[config.mk]
export PLATFORM = ihp-sg13g2
export DESIGN_NAME = dmux18_rr_sched
export DESIGN_NICKNAME = d
export VERILOG_FILES = /design/src/rtl/dmux18_pkg.sv /design/src/rtl/rr_pick8.sv /design/src/rtl/dmux18_rr_sched.sv
export SDC_FILE = /design/constraint.sdc
export NUM_CORES = 1
export LEC_CHECK = 0
export BUFFER_PORTS_ARGS = -buffer_cell sg13g2_buf_2
export CAP_MARGIN = 20
export CORE_ASPECT_RATIO = 0.8
export CORE_MARGIN = 30
export CORE_UTILIZATION = 52
export DETAILED_ROUTE_END_ITERATION = 16
export PLACE_DENSITY = 0.85
export SYNTH_ARGS = -nofsm -noshare
export SYNTH_HDL_FRONTEND = slang
export SYNTH_HIERARCHICAL = 1
export SYNTH_SLANG_ARGS = --single-unit
[constraint.sdc]
create_clock -name clk -period 1.8 [get_ports clk]
set_input_delay 0.27 -clock clk [delete_from_list [all_inputs] [get_ports clk]]
set_output_delay 0.27 -clock clk [all_outputs]
set_load 0.03 [all_outputs]
[src/rtl/dmux18_pkg.sv]
// ============================================================================
// Module      : dmux18_pkg
// Description : Shared types and constants for the round-robin demux scheduler.
// Revision    : 1.0 - initial release
// ============================================================================
`default_nettype none

package dmux18_pkg;

    localparam int N_DEST = 8;
    localparam int SEL_W  = 3;

    typedef enum logic [0:0] {
        ST_IDLE = 1'b0,
        ST_XFER = 1'b1
    } state_e;

endpackage

`default_nettype wire

[src/rtl/rr_pick8.sv]
// ============================================================================
// Module      : rr_pick8
// Description : Combinational 8-way round-robin picker (rotate, encode, un-rotate).
// Revision    : 1.0 - initial release
// ============================================================================
`default_nettype none

module rr_pick8
    import dmux18_pkg::*;
(
    input  logic [N_DEST-1:0] req,
    input  logic [SEL_W-1:0]  ptr,
    output logic [SEL_W-1:0]  idx,
    output logic              any
);

    logic [N_DEST-1:0] w_rot;
    logic [SEL_W-1:0]  w_enc;

    // Rotating right by ptr puts the highest-priority requester at bit 0.
    assign w_rot = N_DEST'({req, req} >> ptr);

    always_comb begin
        w_enc = '0;
        for (int i = N_DEST - 1; i >= 0; i--) begin
            if (w_rot[i]) begin
                w_enc = SEL_W'(i);
            end
        end
    end

    assign idx = w_enc + ptr;
    assign any = |req;

endmodule

`default_nettype wire

[src/rtl/dmux18_rr_sched.sv]
// ============================================================================
// Module      : dmux18_rr_sched
// Description : Round-robin burst scheduler driving a registered 1x8 demux.
// Revision    : 1.0 - initial release
// ============================================================================
`default_nettype none

module dmux18_rr_sched
    import dmux18_pkg::*;
#(
    parameter int N_DEST = 8,
    parameter int BURST  = 4
) (
    input  logic              clk,
    input  logic              rst,
    input  logic [N_DEST-1:0] req,
    input  logic              din_valid,
    input  logic              din,
    output logic              din_ready,
    output logic [SEL_W-1:0]  sel,
    output logic              en,
    output logic [N_DEST-1:0] y,
    output logic [N_DEST-1:0] gnt,
    output logic              done
);

    localparam int              CNT_W  = $clog2(BURST + 1);
    localparam logic [CNT_W-1:0] C_LAST = CNT_W'(BURST - 1);

    localparam logic [0:0] S_IDLE = ST_IDLE;
    localparam logic [0:0] S_XFER = ST_XFER;

    logic [0:0]        r_state;
    logic [SEL_W-1:0]  r_ptr;
    logic [CNT_W-1:0]  r_cnt;
    logic [SEL_W-1:0]  r_sel;
    logic              r_en;
    logic [N_DEST-1:0] r_y;
    logic [N_DEST-1:0] r_gnt;
    logic              r_done;
    logic              r_din_ready;

    logic [SEL_W-1:0]  w_idx;
    logic              w_any;
    logic              w_beat;
    logic              w_last;
    logic              w_req_sel;

    rr_pick8 u_pick (
        .req (req),
        .ptr (r_ptr),
        .idx (w_idx),
        .any (w_any)
    );

    assign w_beat    = din_valid & r_din_ready;
    assign w_last    = w_beat & (r_cnt == C_LAST);
    assign w_req_sel = req[r_sel];

    always_ff @(posedge clk or posedge rst) begin
        if (rst) begin
            r_state     <= S_IDLE;
            r_ptr       <= '0;
            r_cnt       <= '0;
            r_sel       <= '0;
            r_en        <= 1'b0;
            r_y         <= '0;
            r_gnt       <= '0;
            r_done      <= 1'b0;
            r_din_ready <= 1'b0;
        end else if (r_state == S_IDLE) begin
            r_en   <= 1'b0;
            r_y    <= '0;
            r_done <= 1'b0;
            if (w_any) begin
                r_state     <= S_XFER;
                r_sel       <= w_idx;
                r_cnt       <= '0;
                r_gnt       <= N_DEST'(1) << w_idx;
                r_din_ready <= 1'b1;
            end
        end else begin
            if (w_beat) begin
                r_y   <= {{(N_DEST-1){1'b0}}, din} << r_sel;
                r_en  <= 1'b1;
                r_cnt <= r_cnt + CNT_W'(1);
            end else begin
                r_y  <= '0;
                r_en <= 1'b0;
            end
            // Completion and abort share one exit; a final beat wins over a req drop.
            if (w_last || !w_req_sel) begin
                r_state     <= S_IDLE;
                r_done      <= 1'b1;
                r_ptr       <= r_sel + SEL_W'(1);
                r_cnt       <= '0;
                r_gnt       <= '0;
                r_din_ready <= 1'b0;
            end else begin
                r_done <= 1'b0;
            end
        end
    end

    assign din_ready = r_din_ready;
    assign sel       = r_sel;
    assign en        = r_en;
    assign y         = r_y;
    assign gnt       = r_gnt;
    assign done      = r_done;

endmodule

`default_nettype wire

==> results_dict.tcl, run 1 <==
set metrics [dict create \
    cts_hold_buf 0 \
    row_count 19 \
    die_h_microns 135 \
    cts.path.max_buffers 2 \
    hold_path_depth 3 \
    syn_area_per_cell_sq_um 16.2 \
    final_nets 363 \
    grt_pass1_wl_microns 12900 \
    routed_wl_microns 8440 \
    drc 0 \
    synthTopCellsByArea "dfrbpq_1 (38%), mux2_1 (6.4%), nor2_1 (5.5%)" \
    slew_headroom_pct 89.9 \
    wl_per_cell_microns 24.0 \
    worstSetupPathType "flip-flop to flip-flop" \
    yosys_register_bits 29 \
    synthCells 229 \
    htree_levels 3 \
    clock_sinks 29 \
    arrival_ns 2.12 \
    rsz0062_at_grt "yes" \
    final_cell_area_sq_um 4710 \
    dieArea_sq_um 20900 \
    vias_per_cell 6.05 \
    initialDrtViolationCount 169 \
    status "complete, but fails checks" \
    dp_hpwl_microns 6510 \
    timing.final.crit_share_pct 112 \
    vias 2131 \
    cp_max_fo 6 \
    track_usage_pct 5.41 \
    clk_pin_slew_ns 0.04 \
    hold_class "input port to flip-flop" \
    cp.required_ns 1.90 \
    stdcell_count 352 \
    worstRegToRegCells 14 \
    finalClockSkew_ns 0.00242 \
    ir_drop_mv 7.07 \
    drt_pass1_iterations 4 \
    drv_fanout 0 \
    grt-ovfl-total 0 \
    cap_violations 0 \
    grt_pass1_vias 2066 \
    slew_violations 0 \
    syn_to_final_growth_pct 27.2 \
    antenna_found_initial 0 \
    powerDensity_nw_per_um2 787 \
    cts_tree "built" \
    hold_violations 0 \
    grt_max_degree 9 \
    period_minus_slack_ns 2.02 \
    nWellTaps 0 \
    io_buffers 33 \
    place_inst 328 \
    core_region_area_sq_um 6720 \
    placed_cell_area_sq_um 4360 \
    setup_viol 10 \
    antenna_left 0 \
    syn_nets 241 \
    setup_ws_ns -0.224 \
    yosysWarningCount 4 \
    tightest_slew_ns 0.254 \
    cp-end-kind "flip-flop" \
    netlist.area_leader.share_pct 38.4 \
    violations "setup timing" \
    syn_area_sq_um 3700 \
    cts_buffers 9 \
    drive_above_1_share_pct 22.7 \
    n_antenna_cell 0 \
    dp_worst_setup_slack_ns -0.177 \
    yosysTopAreaCell "dfrbpq_1" \
    fmax_mhz 494 \
    die_x_microns 154 \
    ys_types 34 \
    yosysSeqAreaShare_pct 38.4 \
    p_total_mw 3.70 \
    root_buffer "buf_4" \
    gp_congestion 0.506 \
    crit_path_start_kind "flip-flop" \
    io_pins 34 \
    insertion_delay_ns 0.21 \
    p_leak_nw 158 \
    utilization_pct 70.0 \
    start_util_pct 55.0 \
]
-- where the power goes --
group,internal (mW),switching [mW]
Clock,0.187,0.151
Combinational,1.02,1.09
Sequential,1.14,0.120
-- cell usage in the layout (no fill, tap or decap), drive strengths merged --
cell type / count
buf: 130
dfrbpq: 29
nor2: 28
mux2: 21
nand2: 17
inv: 15
nor3: 15
o21ai: 13
a21oi: 12
a21o: 11
nand2b: 11
nor2b: 10
nand3: 7
a221oi: 6
nor4: 5
mux4: 3
a22oi: 3
and2: 3
or2: 3
and3: 2
nand4: 2
xnor2: 2
xor2: 2
or3: 1
or4: 1
-- logic make-up (layout without fill, tap and decap cells) --
| family | count (synthesis) | in the layout | synth area share [%] |
|---|---|---|---|
| AOI/OAI and AO/OA | 45 | 45 | 13.1 |
| buffers and inverters | 22 | 145 | 7.85 |
| and+or+nand+nor | 105 | 105 | 25.3 |
| xor gates and xnor gates | 4 | 4 | 1.57 |
| DFF | 29 | 29 | 38.4 |
| muxes | 24 | 24 | 13.8 |
-- flip-flops by register name, indices dropped and copies added, names as in the netlist --
signal,count
sel,3
gnt,8
done,1
r_ptr,3
r_cnt,3
en,1
din_ready,1
r_state,1
y,8
-- per-stage QoR --
stage | TNS [ns] | hold WS [ns]
floorplan | -0.202 | 0.277
global placement | -1.18 | 0.276
detailed placement | -1.15 | 0.283
CTS | -0.835 | 0.259
global route | -2.79 | 0.262
finish | -1.59 | 0.268
-- critical path, stage by stage, from the launching register on --
cell	delay (ns)
dfrbpq_2	0.25
buf_1	0.11
mux2_2	0.20
mux2_2	0.18
nor4_2	0.13
a221oi_1	0.07
buf_2	0.11
a221oi_1	0.16
a21oi_1	0.10
a221oi_1	0.16
buf_2	0.12
nand2b_1	0.10
buf_1	0.09
nor2_1	0.05
a21o_1	0.07
-- cell usage after synthesis --
| library cell | number |
|---|---|
| o21ai_1 | 13 |
| buf_16 | 2 |
| a221oi_1 | 6 |
| nor4_2 | 1 |
| nor2_1 | 28 |
| buf_4 | 3 |
| nor4_1 | 4 |
| nor3_2 | 2 |
| nor3_1 | 13 |
| and2_1 | 3 |
| dfrbpq_1 | 29 |
| a21o_1 | 11 |
| nand4_1 | 2 |
| or2_2 | 1 |
| nand3_1 | 7 |
| and3_1 | 2 |
| xnor2_1 | 2 |
| nand2_1 | 17 |
| nand2b_1 | 10 |
| or4_2 | 1 |
| nor2b_1 | 10 |
| mux2_2 | 8 |
| xor2_1 | 2 |
| mux4_1 | 3 |
| inv_1 | 11 |
| buf_8 | 3 |
| buf_2 | 2 |
| inv_2 | 1 |
| or3_1 | 1 |
| a21oi_1 | 12 |
| a22oi_1 | 3 |
| mux2_1 | 13 |
| nand2b_2 | 1 |
| or2_1 | 2 |
-- routing by layer --
metal	track usage (%)	vias to the layer above	part of all wire, %	wire, microns
Metal1	-	1078	-	-
Metal2	13.0	984	51	4280
Metal3	9.08	69	46	3860
Metal4	0	0	3.5	292
Metal5	0	-	0	0
-- worst paths after layout --
check,from,endpoint,slack (ns)
setup reg to reg,r_ptr[1],gnt[5],-0.22
hold / removal,din,y[2],0.27
hold reg to reg,sel[0],sel[0],0.29
max in group asynchronous,rst,done,1.02
setup / recovery,r_ptr[1],gnt[5],-0.22
min in group asynchronous,rst,r_state,0.36
-- what timing repair did --
item / CTS / global route
pin swaps: 4 / 5
setup endpoints to repair: 10 / 11
resized for setup: 2 / 15
setup buffers: 8 / 5
-- final cells by class --
type / instances / area, sq um
Inverter: 12 / 67.1
Timing Repair Buffer: 121 / 1020
Multi-Input combinational cell: 178 / 2050
Fill cell: 308 / 2020
Clock inverter: 3 / 16.3
Sequential cell: 29 / 1420
Clock buffer: 9 / 131
(Power assumes the default switching activity.)
==> run 2: changes to the inputs <==
--- a/config.mk
+++ b/config.mk
@@ -12,6 +12,7 @@
 export CORE_UTILIZATION = 52
 export DETAILED_ROUTE_END_ITERATION = 16
 export PLACE_DENSITY = 0.85
+export REMOVE_ABC_BUFFERS = 1
 export SYNTH_ARGS = -nofsm -noshare
 export SYNTH_HDL_FRONTEND = slang
 export SYNTH_HIERARCHICAL = 1
==> run 2 against run 1 <==
The run still ends with setup timing unresolved. Cell count is 4.0% lower. Worst hold slack got worse by 0.0054 ns. Via count fell by 3.3%. Sequential share of layout area decreased by 0.38 points. Flip-flop and latch count is the same. Wire length down 1.4%. Sequential power about the same. Critical endpoint is now gnt[4]. Highest routed layer is now Metal5.
==> results_dict.tcl, run 2 (synthesis results as in run 1) <==
set metrics [dict create \
    status "complete, but fails checks" \
    violations "setup timing" \
    powerDensity_nw_per_um2 796 \
    finalClockSkew_ns 0.00297 \
    final_common_cell "buf_1" \
    cp_max_fo 8 \
    grt_pass1_vias 2068 \
    timing.final.crit_share_pct 110 \
    stdcell_count 338 \
    setup_viol 10 \
    final_cell_area_sq_um 4760 \
    clock_sinks 29 \
    cp-end-kind "flip-flop" \
    placed_cell_area_sq_um 4380 \
    nWellTaps 0 \
    cts.path.max_buffers 2 \
    hold_slack_ns 0.263 \
    setup_ws_ns -0.189 \
    crit_path_start_kind "flip-flop" \
    io_pins 34 \
    core_region_area_sq_um 6720 \
    slew_violations 0 \
    track_usage_pct 5.31 \
    timing.setup.tns_ns -1.33 \
    combPwrFrac_pct 58.1 \
    gp_congestion 0.520 \
    arrival_ns 2.09 \
    dieArea_sq_um 20900 \
    drc 0 \
    worstSetupPathType "flip-flop to flip-flop" \
    period_minus_slack_ns 1.99 \
    root_buffer "buf_4" \
    rsz0062_at_grt "yes" \
    ir_drop_mv 9.31 \
    fill_cells 323 \
    p_total_mw 3.79 \
    dr_wl_metal3_microns 3790 \
    hold_class "input port to flip-flop" \
    start_util_pct 55.0 \
    drive_above_1_share_pct 27.8 \
    layout_common_cells "buf_1 (51), buf_2 (43), dfrbpq_1 (28), nor2_1 (26), nand2_1 (16)" \
    insertion_delay_ns 0.22 \
    seq_power_share_pct 32.9 \
    grt_pass1_wl_microns 12800 \
    grt-ovfl-total 0 \
    multi_input_area_sq_um 2070 \
    p_sw_share_pct 36.4 \
    hold_violations 0 \
    initialDrtViolationCount 237 \
    drt_pass1_iterations 4 \
    final_nets 349 \
    clk_pin_slew_ns 0.04 \
    htree_levels 3 \
    wl_per_cell_microns 24.6 \
    die_h_microns 135 \
    cts_tree "built" \
    grt_max_degree 9 \
    vias_per_cell 6.09 \
    drv_fanout 0 \
    p_leak_nw 157 \
    cts_buffers 9 \
    io_buffers 33 \
    row_count 19 \
    fmax_mhz 503 \
    antenna_found_initial 0 \
    place_inst 316 \
    wl_metal2_microns 4220 \
    tightest_slew_ns 0.281 \
    clock_power_share_pct 9.0 \
    vias 2060 \
    ff_latch_area_sq_um 1420 \
    internal_power_mw 2.41 \
    routed_wl_microns 8320 \
    n_antenna_cell 0 \
    dp_hpwl_microns 6400 \
    route.metal4.wl_microns 295 \
    die_x_microns 154 \
    switching_power_mw 1.38 \
    slew_headroom_pct 88.8 \
    syn_to_final_growth_pct 28.7 \
    cp.required_ns 1.90 \
    antenna_left 0 \
    cap_violations 0 \
    cts_hold_buf 0 \
]
run 2: final cells by class:
type | instances | area share [%]
repair buffers | 107 | 22.2
multi-input cells | 178 | 43.4
clock buffers | 9 | 2.74
clock inverters | 3 | 0.343
flip-flops and latches | 29 | 29.9
inverters | 12 | 1.41
run 2: power groups by stage:
stage               sequential, mW  combinational (mW)  clock [mW]
floorplan                     1.40                1.02           0
global placement              1.24                1.76           0
detailed placement            1.25                1.83           0
CTS                           1.24                2.00       0.346
global route                  1.26                2.35       0.370
finish                        1.25                2.20       0.341
run 2: what timing repair did:
action / in CTS / in global routing
setup endpoints to repair: 10 / 10
setup buffers: 8 / 2
gates resized for setup: 14 / 11
pin swaps: 8 / 5
run 2: metal layers:
layer	up-vias	share of wire, %	GRT usage [%]
Metal2	951	51	12.9
Metal4	2	3.5	0.0222
Metal1	1048	-	-
Metal5	-	0.12	0
Metal3	59	46	8.81
run 2: final timing paths:
kind,from,endpoint,slack [ns],cells after the start
setup / recovery,r_ptr[1],gnt[4],-0.19,13
hold / removal,din,y[5],0.26,3
setup reg to reg,r_ptr[1],gnt[4],-0.19,13
hold reg to reg,r_cnt[2],r_cnt[2],0.30,2
max in group asynchronous,rst,done,0.97,4
min in group asynchronous,rst,gnt[3],0.38,2
run 2: through the flow:
stage	utilization, %	worst slack (ns)
after floorplan	-	-0.586
final	70.8	-0.189
after global routing	70.8	-0.288
after CTS	69.3	-0.120
after detailed placement	65.2	-0.270
after global placement	65.2	-0.156
run 2: critical path, cell delays in order, from the launching register on:
cell and delay, ns:
dfrbpq_2 0.25, buf_2 0.14, and2_1 0.10, a22oi_1 0.09, nand4_1 0.17, a221oi_1 0.20, buf_2 0.15, or2_1 0.09
a221oi_1 0.08, a221oi_1 0.17, buf_2 0.14, nand2b_1 0.11, nor3_2 0.09, a21o_1 0.09
==> run 3: changes to the inputs <==
--- a/config.mk
+++ b/config.mk
@@ -8,7 +8,7 @@
 export BUFFER_PORTS_ARGS = -buffer_cell sg13g2_buf_2
 export CAP_MARGIN = 20
 export CORE_ASPECT_RATIO = 0.8
-export CORE_MARGIN = 30
+export CORE_MARGIN = 20
 export CORE_UTILIZATION = 52
 export DETAILED_ROUTE_END_ITERATION = 16
 export PLACE_DENSITY = 0.85
==> constraint.sdc (replaced) <==
create_clock -name clk -period 1.8 [get_ports clk]
set_input_delay 0.18 -clock clk [delete_from_list [all_inputs] [get_ports clk]]
set_output_delay 0.18 -clock clk [all_outputs]
set_load 0.03 [all_outputs]
==> run 3 against run 2 <==
The flow still finishes with violations (setup timing). Utilization shrank 1.4 points. Clock-buffer cell count unchanged. Non-clock buffer count unchanged. Combinational power hardly changed. Register-to-register slack barely moved. Flip-flop and latch count unchanged. Setup slack got worse by 0.012 ns. Maximum frequency shrank 0.59%. Critical path depth is 1 higher. Clock skew increased by 0.00099 ns.
==> results_dict.tcl, run 3 (synthesis results as in run 1) <==
set metrics [dict create \
    setup_viol 10 \
    io_buffers 33 \
    crit_family "buffers and inverters" \
    syn_to_final_growth_pct 26.8 \
    slew_violations 0 \
    worstRegToRegCells 14 \
    cp.buffers_inverters 5 \
    wl_per_cell_microns 24.0 \
    route.metal4.wl_microns 297 \
    violations "setup timing" \
    worstSetupPathType "flip-flop to flip-flop" \
    routed_wl_microns 8120 \
    crit_path_start_kind "flip-flop" \
    fmax_mhz 500 \
    ir_drop_mv 10.1 \
    final_cell_area_sq_um 4690 \
    nWellTaps 0 \
    critPathMaxStageDelay_ns 0.21 \
    cts_hold_buf 0 \
    powerDensity_nw_per_um2 801 \
    drc 0 \
    clock_sinks 29 \
    regToRegSetupSlack_ns -0.20 \
    cap_violations 0 \
    timing.setup.tns_ns -1.57 \
    antenna_found_initial 0 \
    antenna_left 0 \
    row_count 19 \
    period_minus_slack_ns 2.00 \
    placed_cell_area_sq_um 4330 \
    dieArea_sq_um 15500 \
    crit_path_cell_trace "buf_2 > buf_8 > and2_2 > a22oi_1 > nand4_1 > a221oi_1 > buf_2 > buf_8 > xor2_1 > xnor2_1 > buf_1 > nand2b_1 > nor3_2 > a21o_1" \
    cp_max_fo 7 \
    timing.rr.start "r_ptr[1]" \
    drv_fanout 0 \
    status "complete, but fails checks" \
    timing.final.crit_share_pct 111 \
    r2r_end "gnt[4]" \
    final_common_cell "buf_1" \
    cpMaxStageDelayCell "a221oi_1" \
    rsz0062_at_grt "yes" \
    root_buffer "buf_4" \
    hold_class "input port to flip-flop" \
    gp_congestion 0.495 \
    hold_violations 0 \
    n_antenna_cell 0 \
    insertion_delay_ns 0.21 \
    vias_per_cell 6.04 \
    p_leak_nw 158 \
    critPathCapture "gnt[4]" \
    clk_pin_slew_ns 0.04 \
    arrival_ns 2.10 \
    die_x_microns 134 \
    vias 2042 \
    cp.depth 14 \
    layout_common_cells "buf_1 (57), buf_2 (42), dfrbpq_1 (27), nor2_1 (26), nand2_1 (17)" \
    fill_cells 337 \
    cp.required_ns 1.90 \
    cts_tree "built" \
    drt_pass1_iterations 4 \
    dr_wl_metal3_microns 3470 \
    slew_headroom_pct 88.8 \
    start_util_pct 54.8 \
    track_usage_pct 7.12 \
    dp_hpwl_microns 5920 \
    setup_ws_ns -0.200 \
    core_region_area_sq_um 6760 \
    wl_metal2_microns 4350 \
    cp-end-kind "flip-flop" \
    grt_pass1_wl_microns 12700 \
    tightest_slew_ns 0.280 \
    finalClockSkew_ns 0.00396 \
    io_pins 34 \
    stdcell_count 338 \
    startpoint "r_ptr[1]" \
    grt-ovfl-total 0 \
    final_nets 349 \
    htree_levels 3 \
    grt_pass1_vias 2084 \
    cts_buffers 9 \
    place_inst 316 \
    grt_max_degree 9 \
    drive_above_1_share_pct 27.2 \
    die_h_microns 115 \
    cts.path.max_buffers 2 \
    initialDrtViolationCount 151 \
]
## run 3: repair_timing
action / 4_1_cts / 5_1_grt
gates resized for setup: 8 / 17
setup buffers: 7 / 5
endpoints found under the hold margin: 0 / 0
endpoints found under the setup margin: 9 / 10
pin swaps: 10 / 11
## run 3: cell type report
| class | instances | area (sq um) | share of cell area (%) |
|---|---|---|---|
| Clock buffer | 9 | 131 | 2.79 |
| Clock inverter | 3 | 16.3 | 0.348 |
| Inverter | 12 | 67.1 | 1.43 |
| Multi-Input combinational cell | 178 | 2080 | 44.3 |
| Sequential cell | 29 | 1420 | 30.4 |
| Timing Repair Buffer | 107 | 974 | 20.8 |
## run 3: metrics by stage
step	worst slack, ns	power, mW	hold WS, ns	util (%)
finish	-0.200	3.76	0.187	69.4
global route	-0.365	3.98	0.174	69.4
CTS	-0.128	3.52	0.177	67.6
detailed placement	-0.198	3.08	0.280	64.0
global placement	-0.111	3.02	0.279	64.0
floorplan	-0.586	2.43	0.277	-
## run 3: tightest hold or removal path: stages
cell and delay (ns):
buf_2 0.06, nand3_1 0.08, nor2_1 0.04
## run 3: how the worst min path moves through the flow
| stage | cells past startpoint | end | startpoint | slack [ns] |
|---|---|---|---|---|
| after CTS | 2 | en | din_valid | 0.18 |
| after detailed placement | 2 | sel[0] | sel[0] | 0.28 |
| after floorplan | 2 | r_cnt[2] | r_cnt[2] | 0.28 |
| final | 3 | y[6] | din | 0.19 |
| after global routing | 2 | en | din_valid | 0.17 |
| after global placement | 2 | sel[0] | sel[0] | 0.28 |
## run 3: routing by layer
metal | global-route usage, % | up-vias | share of wire [%]
Metal1 | - | 1053 | -
Metal2 | 17.9 | 925 | 54
Metal3 | 11.3 | 64 | 43
Metal4 | 0 | 0 | 3.7
Metal5 | 0 | - | 0
## run 3: where the power goes
| part | internal [mW] | total (mW) | switching, mW |
|---|---|---|---|
| Clock | 0.187 | 0.346 | 0.159 |
| Combinational | 1.05 | 2.17 | 1.11 |
| Sequential | 1.14 | 1.24 | 0.109 |
